--- src/rtl/periph_hs_rx.sv ---
// periph_hs_rx: receive endpoint for a four-phase send/ack handshake.
// Each handshake captures exactly one DATA_W-bit word into a DEPTH-entry
// show-ahead FIFO. Ack is withheld while the FIFO is full (backpressure).
// A sticky error flag is raised when the sender keeps send asserted for
// TIMEOUT cycles of ack.
module periph_hs_rx #(
  parameter int DATA_W  = 8,
  parameter int DEPTH   = 4,
  parameter int TIMEOUT = 255
) (
  input  logic                       clk,
  input  logic                       rst,
  input  logic                       send,
  input  logic [DATA_W-1:0]          dado,
  output logic                       ack,
  input  logic                       rd_en,
  output logic [DATA_W-1:0]          rd_data,
  output logic                       rd_valid,
  output logic                       full,
  output logic [$clog2(DEPTH+1)-1:0] count,
  output logic                       err_timeout,
  input  logic                       err_clr
);

  localparam int PTR_W = $clog2(DEPTH);
  localparam int CNT_W = $clog2(DEPTH + 1);
  localparam int TO_W  = $clog2(TIMEOUT + 1);

  localparam logic [CNT_W-1:0] CNT_FULL = CNT_W'(DEPTH);
  localparam logic [CNT_W-1:0] CNT_ONE  = CNT_W'(1);
  localparam logic [PTR_W-1:0] PTR_ONE  = PTR_W'(1);
  localparam logic [TO_W-1:0]  TO_LAST  = TO_W'(TIMEOUT - 1);
  localparam logic [TO_W-1:0]  TO_ONE   = TO_W'(1);

  typedef enum logic [1:0] {
    S_IDLE = 2'd0,
    S_ACK  = 2'd1,
    S_ERR  = 2'd2
  } state_t;

  state_t state_q, state_d;
  logic              ack_q, ack_d;
  logic [TO_W-1:0]   tcnt_q, tcnt_d;
  logic              err_q, err_d;
  logic [PTR_W-1:0]  wr_ptr_q, wr_ptr_d;
  logic [PTR_W-1:0]  rd_ptr_q, rd_ptr_d;
  logic [CNT_W-1:0]  count_q, count_d;
  logic [DATA_W-1:0] mem_q [DEPTH];

  logic wr_en;
  logic pop;
  logic set_err;
  logic full_now;

  // Fullness is judged only from the registered count, so a pop in the
  // same cycle as a blocked send frees the slot one cycle later.
  assign full_now = (count_q == CNT_FULL);
  assign pop      = rd_en && (count_q != '0);

  // Handshake FSM: next state, timeout counter and FIFO write strobe.
  always_comb begin
    state_d = state_q;
    tcnt_d  = tcnt_q;
    wr_en   = 1'b0;
    set_err = 1'b0;
    case (state_q)
      S_IDLE: begin
        tcnt_d = '0;
        if (send && !full_now) begin
          wr_en   = 1'b1;
          state_d = S_ACK;
        end
      end
      S_ACK: begin
        if (!send) begin
          state_d = S_IDLE;
          tcnt_d  = '0;
        end else if (tcnt_q == TO_LAST) begin
          state_d = S_ERR;
          set_err = 1'b1;
          tcnt_d  = '0;
        end else begin
          tcnt_d = tcnt_q + TO_ONE;
        end
      end
      S_ERR: begin
        // Stay here (no capture) until the sender finally releases send.
        tcnt_d = '0;
        if (!send) begin
          state_d = S_IDLE;
        end
      end
      default: begin
        state_d = S_IDLE;
        tcnt_d  = '0;
      end
    endcase
  end

  // Ack is a registered copy of "next state is ACK", so it is a clean
  // Moore output that rises and falls one cycle after send is sampled.
  always_comb begin
    ack_d = (state_d == S_ACK);
  end

  // Sticky timeout flag; a new timeout beats a simultaneous clear.
  always_comb begin
    err_d = err_q;
    if (set_err) begin
      err_d = 1'b1;
    end else if (err_clr) begin
      err_d = 1'b0;
    end
  end

  // FIFO pointer and occupancy bookkeeping; pointers wrap modulo DEPTH.
  always_comb begin
    wr_ptr_d = wr_ptr_q;
    rd_ptr_d = rd_ptr_q;
    count_d  = count_q;
    if (wr_en) begin
      wr_ptr_d = wr_ptr_q + PTR_ONE;
    end
    if (pop) begin
      rd_ptr_d = rd_ptr_q + PTR_ONE;
    end
    case ({wr_en, pop})
      2'b10:   count_d = count_q + CNT_ONE;
      2'b01:   count_d = count_q - CNT_ONE;
      default: count_d = count_q;
    endcase
  end

  // Control state registers with synchronous reset.
  always_ff @(posedge clk) begin
    if (rst) begin
      state_q  <= S_IDLE;
      ack_q    <= 1'b0;
      tcnt_q   <= '0;
      err_q    <= 1'b0;
      wr_ptr_q <= '0;
      rd_ptr_q <= '0;
      count_q  <= '0;
    end else begin
      state_q  <= state_d;
      ack_q    <= ack_d;
      tcnt_q   <= tcnt_d;
      err_q    <= err_d;
      wr_ptr_q <= wr_ptr_d;
      rd_ptr_q <= rd_ptr_d;
      count_q  <= count_d;
    end
  end

  // FIFO storage; contents need no reset because occupancy gates them.
  always_ff @(posedge clk) begin
    if (wr_en && !rst) begin
      mem_q[wr_ptr_q] <= dado;
    end
  end

  assign ack         = ack_q;
  assign rd_data     = mem_q[rd_ptr_q];
  assign rd_valid    = (count_q != '0);
  assign full        = full_now;
  assign count       = count_q;
  assign err_timeout = err_q;

endmodule

--- config.mk ---
export PLATFORM = ihp-sg13g2
export DESIGN_NAME = periph_hs_rx
export DESIGN_NICKNAME = d
export VERILOG_FILES = /design/src/rtl/periph_hs_rx.sv
export SDC_FILE = /design/constraint.sdc
export NUM_CORES = 1
export LEC_CHECK = 0
export ABC_AREA = 1
export BUFFER_PORTS_ARGS = -buffer_cell sg13g2_buf_2
export CAP_MARGIN = 30
export CORE_UTILIZATION = 53
export CTS_BUF_LIST = sg13g2_buf_4 sg13g2_buf_8
export CTS_CLUSTER_DIAMETER = 120
export DETAILED_ROUTE_END_ITERATION = 10
export GPL_TIMING_DRIVEN = 1
export MAX_ROUTING_LAYER = Metal4
export PLACE_DENSITY = 0.82
export SYNTH_ARGS = -nofsm -noshare
export SYNTH_HDL_FRONTEND = slang
export SYNTH_SLANG_ARGS = --single-unit
--- constraint.sdc ---
create_clock -name clk -period 0.9 [get_ports clk]
set_input_delay 0.045 -clock clk [delete_from_list [all_inputs] [get_ports clk]]
set_output_delay 0.045 -clock clk [all_outputs]
set_load 0.03 [all_outputs]
==> qor.yml, run 1 <==
outcome:
  status: "finished, violations left"
  violations: "setup timing"
logic_synthesis:
  ys_types: 23
  synth_commonest_cells: "112 x nand2_1, 52 x dfrbpq_1, 25 x a21oi_1, 25 x nand3_1, 14 x nor2_1"
  yosys_warnings: 1
  synth-compound-area-share_pct: 7.30
  synth_top_area_share_pct: 56.1
  synth-seq-cells: 52
  synth_area_sq_um: 4550
  yosys.area_share.simple_pct: 30.0
  ys_seq_area_share_pct: 56.1
  muxShareOfSynthArea_pct: 0
  synth_comb_area_leader: "simple AND/OR/NAND/NOR gates"
  synth_cells: 294
  synth_area_leader_cell: "dfrbpq_1"
  synth_xor_area_share_pct: 1.60
  syn_avg_cell_area_sq_um: 15.5
  synth_most_common_cell: "nand2_1"
  netlist_top_cells_area: "dfrbpq_1 56%, nand2_1 18%, a21oi_1 5.0%"
  ys.flop_type: "dfrbpq_1"
power_and_ir_drop:
  internal-power_w: 0.00481
  switchingPower_w: 0.00154
  leakage_nw: 170
  comb_power_share_pct: 23.5
  vdd_drop_max_mv: 9.89
  powerDensity_nw_per_um2: 1000
  power_frac_clock_pct: 14.1
  p_sw_share_pct: 24.2
  seq_power_share_pct: 62.4
cells_and_area:
  fillerInstances: 368
  finish.instance_area_sq_um: 6310
  nets: 447
  syn2layout_area_growth_pct: 38.9
  n_antenna_cell: 0
  fin_util_pct: 75.5
  drive_gt1_share_pct: 30.3
grt:
  grt_first_pass_wirelength_microns: 13600
  gr-total-overflow: 0
  first_global_vias: 2221
  antenna_found_initial: 0
  grt_max_degree: 9
  track_usage_pct: 10.6
clock_network:
  cts_sinks: 52
  clk_latency_ns: 0.24
  cts_root_buf: "buf_4"
  cts_tree: "done"
  cts_buffers: 9
  clockBufferDepth: 2
  clk_pin_slew_ns: 0.06
  h-tree-depth: 3
timing:
  period_share_pct: 114
  drv_fanout: 0
  timing.fmax_mhz: 974
  setup_ws_ns: -0.126
  rsz0062_at_grt: "yes"
  slew_headroom_pct: 92.9
  setup_violations: 41
  maxSlewViolCount: 0
  hold_viol_final: 0
  tightest_slew_ns: 0.177
  final.min_clock_period_ns: 1.03
  worst_clock_skew_ns: 0.00803
  fin_tns_setup_ns: -3.47
floorplanning:
  die_area_sq_um: 16300
  start_util_pct: 54.4
  io_pins: 28
  nWellTaps: 0
  num_rows: 24
  core_area_sq_um: 8360
  fp.dieW_microns: 128
  die_y_microns: 128
routing:
  wl_per_cell_microns: 20.9
  antenna_left: 0
  via_per_inst: 5.29
  route.detailed.drc: 0
  num_vias: 2324
  first_iter_violations: 185
  wl_microns: 9180
  firstDrtPassIters: 4
place:
  place_ws_ns: -0.0974
  port_buffers: 27
  finalWeightedCongestion: 0.614
  dpl.hpwl_microns: 6060
  placed_area_sq_um: 5400
worst_setup_path:
  startpoint_type: "register"
  r2r.worst_path.cells: 9
  crit_arrival_ns: 1.15
  rr_endpoint: "mem_q[0][3]"
  crit_path_max_fanout: 5
  critPathCapture: "mem_q[0][3]"
  worst_setup_path_end_kind: "register"
  rr_startpoint: "state_q[0]"
  cp.required_ns: 1.02
  crit_start: "state_q[0]"
  path_class: "register to register"
  r2r_slack_ns: -0.13
hold_path:
  min_path_type: "input port to register"
flow_run:
  drv_cap: 0
-- worst max-delay path: stages, from the launching register on --
cell      delay (ns)
dfrbpq_2        0.20
buf_2           0.09
nor3_2          0.08
nand2_2         0.07
nor2_2          0.06
nand3_1         0.12
buf_8           0.13
buf_4           0.08
nand2_1         0.04
nand2_1         0.06
-- power groups by stage --
stage	clock, W	sequential (W)	combinational, W
6_report	0.000893	0.00396	0.00149
5_1_grt	0.00102	0.00399	0.00160
4_1_cts	0.000927	0.00394	0.00132
3_5_place_dp	0	0.00394	0.00111
3_3_place_gp	0	0.00393	0.00109
2_1_floorplan	0	0.00392	0.000722
-- how the worst min path moves through the flow --
stage | startpoint | endpoint | slack (ns) | depth (start not counted)
final | rd_en | register | 0.11 | 5
after global routing | rd_en | count[2] | 0.12 | 5
after CTS | dado[7] | mem_q[1][7] | 0.001 | 3
after detailed placement | dado[6] | mem_q[1][6] | 0.24 | 3
after global placement | dado[0] | mem_q[0][0] | 0.23 | 3
after floorplan | dado[0] | mem_q[0][0] | 0.14 | 2
-- layout by cell type, fill, tap and decap left out, types with 3 or more instances in the layout --
| cell | netlist | routed |
|---|---|---|
| a21oi_2 | 0 | 13 |
| nand2_2 | 3 | 27 |
| nand3_1 | 25 | 25 |
| buf_4 | 2 | 16 |
| dfrbpq_2 | 0 | 9 |
| inv_1 | 12 | 17 |
| nand2b_1 | 4 | 4 |
| inv_4 | 4 | 3 |
| dlygate4sd3_1 | 0 | 10 |
| a21oi_1 | 25 | 12 |
| buf_2 | 1 | 35 |
| buf_1 | 7 | 26 |
| nor3_2 | 0 | 7 |
| xnor2_1 | 4 | 4 |
| buf_8 | 1 | 9 |
| nand2_1 | 112 | 88 |
| nor2_2 | 3 | 8 |
| nor3_1 | 10 | 3 |
| nor2_1 | 14 | 9 |
| tiehi | 1 | 52 |
| dfrbpq_1 | 52 | 43 |
| a22oi_1 | 8 | 8 |
-- cell families after synthesis --
kind of cell / Yosys count
xor gates and xnor gates: 5
and+or+nand+nor: 174
other: 1
buffers and inverters: 27
DFF: 52
AOI/OAI and AO/OA: 35
-- state kept, by name (all words and copies together) (netlist names), named ones only --
register / flops
count: 3
wr_ptr_q: 2
state_q: 2
rd_ptr_q: 2
err_timeout: 1
tcnt_q: 8
mem_q: 32
-- per-layer routing --
metal / routed length (microns) / track usage, %
Metal3: 3470 / 10.4
Metal5: 0 / -
Metal2: 5180 / 21.0
Metal4: 538 / 0.559
-- what timing repair did --
action,CTS,global route
hold endpoints to repair,15,3
resized for setup,56,34
setup buffers,8,6
pin swaps,16,13
hold buffers,7,3
endpoints found under the setup margin,47,61
-- stage by stage --
stage	hold WS, ns	total power (W)	instances
after global placement	0.233	0.00502	399
final	0.114	0.00634	439
after CTS	0.00141	0.00619	430
after global routing	0.115	0.00661	439
after floorplan	0.142	0.00464	345
after detailed placement	0.243	0.00505	399
-- cell type report --
type                            count  area [sq um]  area share, %
Multi-Input combinational cell    214          2000           31.7
Clock buffer                        9           131           2.07
Tie cell                           52           377           5.98
Clock inverter                      7          38.1          0.603
Sequential cell                    52          2560           40.6
Timing Repair Buffer               89          1070           17.0
Inverter                           16           131           2.07
No activity file was read; power rests on OpenSTA's default activity.
==> run 2: changes to the inputs <==
Settings changed: GPL_TIMING_DRIVEN 1 to 0, RECOVER_POWER from default to 25.
==> run 2 against run 1 <==
Combinational power is 8% higher. Largest power group unchanged. The run still ends with setup timing unresolved. First-iteration DRC count decreased by 12%. Non-clock buffer count is 1 lower.
==> qor.yml, run 2 (synthesis results as in run 1) <==
worst_setup_path:
  crit_path_max_fanout: 4  # -1
  crit_arrival_ns: 1.26  # +0.11 ns
  r2r.worst_path.cells: 10  # +1
  path_class: "register to register"
  worst_setup_path_end_kind: "register"
  startpoint_type: "register"
  cp.required_ns: 1.03  # about the same
timing:
  setup_ws_ns: -0.235  # -0.108 ns
  drv_fanout: 0  # unchanged
  timing.fmax_mhz: 881  # -9.5%
  period_share_pct: 126  # +12 points
  fin_tns_setup_ns: -5.58  # -2.11 ns
  worst_clock_skew_ns: 0.0105  # +0.00247 ns
  rsz0062_at_grt: "yes"
  setup_violations: 49  # +20%
  slew_headroom_pct: 93.1  # +0.17 points
  final.min_clock_period_ns: 1.13  # +0.108 ns
  maxSlewViolCount: 0  # unchanged
  hold_viol_final: 0  # unchanged
  tightest_slew_ns: 0.173  # -0.00430 ns
place:
  placed_cells: 382  # -4.3%
  finalWeightedCongestion: 0.612  # -0.23%
  place_ws_ns: -0.494  # -0.396 ns
  placed_area_sq_um: 5260  # -2.7%
  dpl.hpwl_microns: 6170  # +1.7%
  port_buffers: 26  # -3.7%
power_and_ir_drop:
  vdd_drop_max_mv: 7.98  # -19%
  leakage_nw: 169  # -0.57%
  fin_total_pwr_w: 0.00647  # +2.0%
  powerDensity_nw_per_um2: 977  # -2.7%
cells_and_area:
  stdcell_count: 438  # -0.23%
  syn2layout_area_growth_pct: 45.6
  n_antenna_cell: 0  # unchanged
  layout_commonest_cell: "nand2_2"
  fillerInstances: 310  # -16%
  nets: 446  # -0.22%
  top_register: "mem_q"
  finish.instance_area_sq_um: 6620  # +4.8%
  drive_gt1_share_pct: 38.4  # +8.1 points
  layout_common_cells: "61 x nand2_2, 54 x nand2_1, 52 x tiehi, 40 x dfrbpq_1, 28 x buf_1"
  largest_reg_flops: 32  # unchanged
routing:
  antenna_left: 0  # unchanged
  route.detailed.drc: 0  # unchanged
  via_per_inst: 5.70  # +7.7%
  firstDrtPassIters: 4  # unchanged
  num_vias: 2498  # +7.5%
  wl_microns: 10800  # +18%
  wl_metal2_microns: 5770  # +11%
  dr_wl_metal3_microns: 4080  # +18%
  first_iter_violations: 162  # -12%
  dr_wl_metal4_microns: 985  # +83%
  wl_per_cell_microns: 24.7  # +18%
clock_network:
  clockBufferDepth: 2  # unchanged
  clk_pin_slew_ns: 0.06  # about the same
  cts_buffers: 9  # unchanged
  cts_sinks: 52  # unchanged
  cts_root_buf: "buf_4"
  cts_tree: "done"
  clk_latency_ns: 0.24  # about the same
  h-tree-depth: 3  # unchanged
grt:
  top_usage_layer: "Metal2"
  grtUsagemetal2_pct: 23.6  # +2.6 points
  gr-total-overflow: 0  # unchanged
  metal4_usage_pct: 0.0883  # -0.47 points
  gr-usage-metal3_pct: 12.4  # +2.0 points
  grt_max_degree: 9  # unchanged
  antenna_found_initial: 0  # unchanged
  track_usage_pct: 12.1  # +1.4 points
  first_global_vias: 2468  # +11%
  grt_first_pass_wirelength_microns: 15600  # +15%
hold_path:
  whs_path_depth: 3  # -2
  min_path_type: "input port to register"
floorplanning:
  num_rows: 24  # unchanged
  die_area_sq_um: 16300  # unchanged
  nWellTaps: 0  # unchanged
  core_area_sq_um: 8360  # unchanged
  fp.dieW_microns: 128  # unchanged
  die_y_microns: 128  # unchanged
  io_pins: 28  # unchanged
  start_util_pct: 54.4  # unchanged
flow_run:
  drv_cap: 0  # unchanged
outcome:
  status: "finished, violations left"
  violations: "setup timing"
-- run 2: cell count changes in the layout (fill, tap and decap cells not counted), sizes merged --
cell         change
dlygate4sd3      -1
-- run 2: final cells by class --
type	count	area (sq um)	share of cell area [%]
sequential	52	2570	38.8
multi-input combinational	214	2120	32.0
timing repair buffer	79	1080	16.4
tie	52	377	5.70
inverter	16	167	2.52
buffer	9	132	2.00
clock buffer	9	131	1.97
clock inverter	7	38.1	0.576
-- run 2: stage by stage --
| stage | utilization [%] | hold slack, ns |
|---|---|---|
| 2_1_floorplan | - | 0.142 |
| 4_1_cts | 76.2 | 0.00367 |
| 3_5_place_dp | 62.9 | 0.190 |
| 5_1_grt | 79.2 | 0.00569 |
| 6_report | 79.2 | 0.0156 |
| 3_3_place_gp | 61.9 | 0.235 |
-- run 2: critical path: stages (launching register included) --
cell	delay, ns
dfrbpq_2	0.22
inv_4	0.03
nand3b_1	0.09
nor2_2	0.09
nand2_2	0.06
nor2_2	0.09
buf_8	0.10
buf_8	0.07
buf_1	0.09
nand3_1	0.14
nand2_2	0.06
-- run 2: timing repair --
action | CTS | global route
resized for setup | 103 | 47
endpoints found under the hold margin | 15 | 1
setup buffers | 31 | 10
endpoints found under the setup margin | 55 | 56
hold buffers | 8 | 1
pin swaps | 16 | 17
-- run 2: worst paths after layout --
check                 to  slack, ns   startpoint
min           state_q[1]       0.02         send
max          mem_q[3][4]      -0.23   state_q[0]
min reg2reg  mem_q[3][2]       0.29  mem_q[3][2]
max reg2reg  mem_q[3][4]      -0.23   state_q[0]
-- run 2: power by group --
part	total [W]	internal [W]	switching (W)
Clock	0.000910	0.000393	0.000517
Sequential	0.00395	0.00373	0.000223
Combinational	0.00161	0.000713	0.000893
-- run 2: routing by layer --
layer   up-vias  share of wire [%]
Metal1     1228                  -
Metal4        0                9.1
Metal3      131                 38
Metal2     1139                 53
Metal5        -                  0
==> run 3: changes to the inputs <==
Settings changed: SKIP_CTS_REPAIR_TIMING from default to 1.
==> run 3 against run 2 <==
Clock-buffer cell count unchanged. The flow finishes with violations (hold timing, setup timing). Clock power about the same. Sequential power about the same. Flip-flop and latch count unchanged. Largest cell class unchanged.
==> qor.yml, run 3 (synthesis results as in run 1) <==
outcome:
  status: "finished, violations left"
  violations: "hold timing, setup timing"
timing:
  hold_viol_final: 1  # +1
  timing.fmax_mhz: 862  # -2.2%
  maxSlewViolCount: 0  # unchanged
  setup_ws_ns: -0.260  # -0.0258 ns
  slew_headroom_pct: 93.3  # +0.23 points
  fin_tns_setup_ns: -5.77  # -0.186 ns
  rsz0062_at_grt: "yes"
  final.min_clock_period_ns: 1.16  # +0.0258 ns
  setup_violations: 44  # -10%
  drv_fanout: 0  # unchanged
  tightest_slew_ns: 0.167  # -0.00577 ns
  period_share_pct: 129  # +2.9 points
  worst_clock_skew_ns: 0.0104  # -0.0000845 ns
  finalHoldWorstSlack_ns: -0.000938  # -0.0165 ns
clock_network:
  clk_latency_ns: 0.24  # about the same
  clockBufferDepth: 2  # unchanged
  cts_sinks: 52  # unchanged
  clk_pin_slew_ns: 0.06  # about the same
  h-tree-depth: 3  # unchanged
  cts_buffers: 9  # unchanged
  cts_root_buf: "buf_4"
  cts_tree: "done"
floorplanning:
  die_area_sq_um: 16300  # unchanged
  fp.dieW_microns: 128  # unchanged
  nWellTaps: 0  # unchanged
  core_area_sq_um: 8360  # unchanged
  start_util_pct: 54.4  # unchanged
  die_y_microns: 128  # unchanged
  num_rows: 24  # unchanged
  io_pins: 28  # unchanged
worst_setup_path:
  rr_startpoint: "state_q[0]"
  r2r_slack_ns: -0.26  # -0.03 ns
  worst_setup_path_end_kind: "register"
  crit_arrival_ns: 1.28  # +0.02 ns
  cp_slowest_cell: "dfrbpq_2"
  crit_path_max_fanout: 5  # +1
  crit_start: "state_q[0]"
  cp.required_ns: 1.01  # -0.02 ns
  path_class: "register to register"
  crit_chain: "inv_4, nand3b_1, nor2_2, nand2_2, nor2_2, buf_8, buf_8, nand2_2, buf_8, nand2_2, nand2_1"
  slowest_delay_ns: 0.21  # about the same
  cp_num_buf_inv: 4  # unchanged
  cpLargestDelayFamily: "simple AND/OR/NAND/NOR gates"
  startpoint_type: "register"
grt:
  grt_first_pass_wirelength_microns: 13200  # -16%
  first_global_vias: 2232  # -9.6%
  antenna_found_initial: 0  # unchanged
  gr-total-overflow: 0  # unchanged
  grt_max_degree: 9  # unchanged
  track_usage_pct: 10.1  # -1.9 points
routing:
  num_vias: 2468  # -1.2%
  via_per_inst: 5.62  # -1.4%
  firstDrtPassIters: 4  # unchanged
  antenna_left: 0  # unchanged
  wl_per_cell_microns: 23.9  # -3.2%
  first_iter_violations: 165  # +1.9%
  route.detailed.drc: 0  # unchanged
  wl_microns: 10500  # -3.0%
power_and_ir_drop:
  vdd_drop_max_mv: 7.49  # -6.1%
  leakage_nw: 171  # +1.1%
  powerDensity_nw_per_um2: 979  # +0.20%
cells_and_area:
  register_area_sq_um: 2570  # unchanged
  drive_gt1_share_pct: 35.8  # -2.6 points
  layout_commonest_cell: "nand2_1"
  n_antenna_cell: 0  # unchanged
  syn2layout_area_growth_pct: 44.2
  largest_reg_flops: 32  # unchanged
  fillerInstances: 320  # +3.2%
  stdcell_count: 439  # +0.23%
  top_register: "mem_q"
  nets: 447  # +0.22%
  multi_input_area_sq_um: 2060  # -3.1%
  layout_common_cells: "58 x nand2_1, 57 x nand2_2, 52 x tiehi, 40 x dfrbpq_1, 32 x buf_2"
place:
  port_buffers: 26  # unchanged
  dpl.hpwl_microns: 6170  # unchanged
  place_ws_ns: -0.494  # unchanged
  placed_cells: 382  # unchanged
  finalWeightedCongestion: 0.612  # unchanged
flow_run:
  drv_cap: 0  # unchanged
hold_path:
  hold_path.startpoint: "dado[1]"
  min_path_type: "input port to register"
[run 3: cell types whose count changed in the layout (fill, tap and decap cells not counted), sizes merged]
cell         delta
buf             +2
dlygate4sd3     -1
[run 3: power by group]
group | total (W) | switching (W) | internal, W
combinational | 0.00154 | 0.000852 | 0.000692
clock | 0.000908 | 0.000516 | 0.000393
sequential | 0.00396 | 0.000233 | 0.00373
total | 0.00642 | 0.00160 | 0.00482
[run 3: cell type report]
type                            count  area share [%]
Sequential cell                    52            39.2
Multi-Input combinational cell    214            31.4
Timing Repair Buffer               80            16.2
Tie cell                           52            5.76
Inverter                           16            2.55
Buffer                              9            2.33
Clock buffer                        9            1.99
Clock inverter                      7           0.582
[run 3: through the flow]
stage	utilization, %	hold WS (ns)	area [sq um]	power [W]
2_1_floorplan	-	0.142	4940	0.00464
3_3_place_gp	61.9	0.235	5180	0.00495
3_5_place_dp	62.9	0.190	5260	0.00502
4_1_cts	64.9	-0.0624	5430	0.00591
5_1_grt	78.4	-0.00349	6550	0.00667
6_report	78.4	-0.000938	6550	0.00642
[run 3: worst paths after layout]
kind         cells past startpoint          end
max                             11  mem_q[3][5]
min                              3  mem_q[0][1]
max reg2reg                     11  mem_q[3][5]
min reg2reg                      2  mem_q[3][3]
[run 3: worst min-delay path: stages]
cell and delay, ns:
buf_2 0.08, nand2_1 0.04, nand2_1 0.04
[run 3: routing by layer]
layer | vias up | GRT usage [%] | routed length [microns]
Metal1 | 1225 | - | -
Metal2 | 1122 | 18.3 | 5590
Metal3 | 121 | 11.7 | 4080
Metal4 | 0 | 0.0294 | 833
Metal5 | - | - | 0
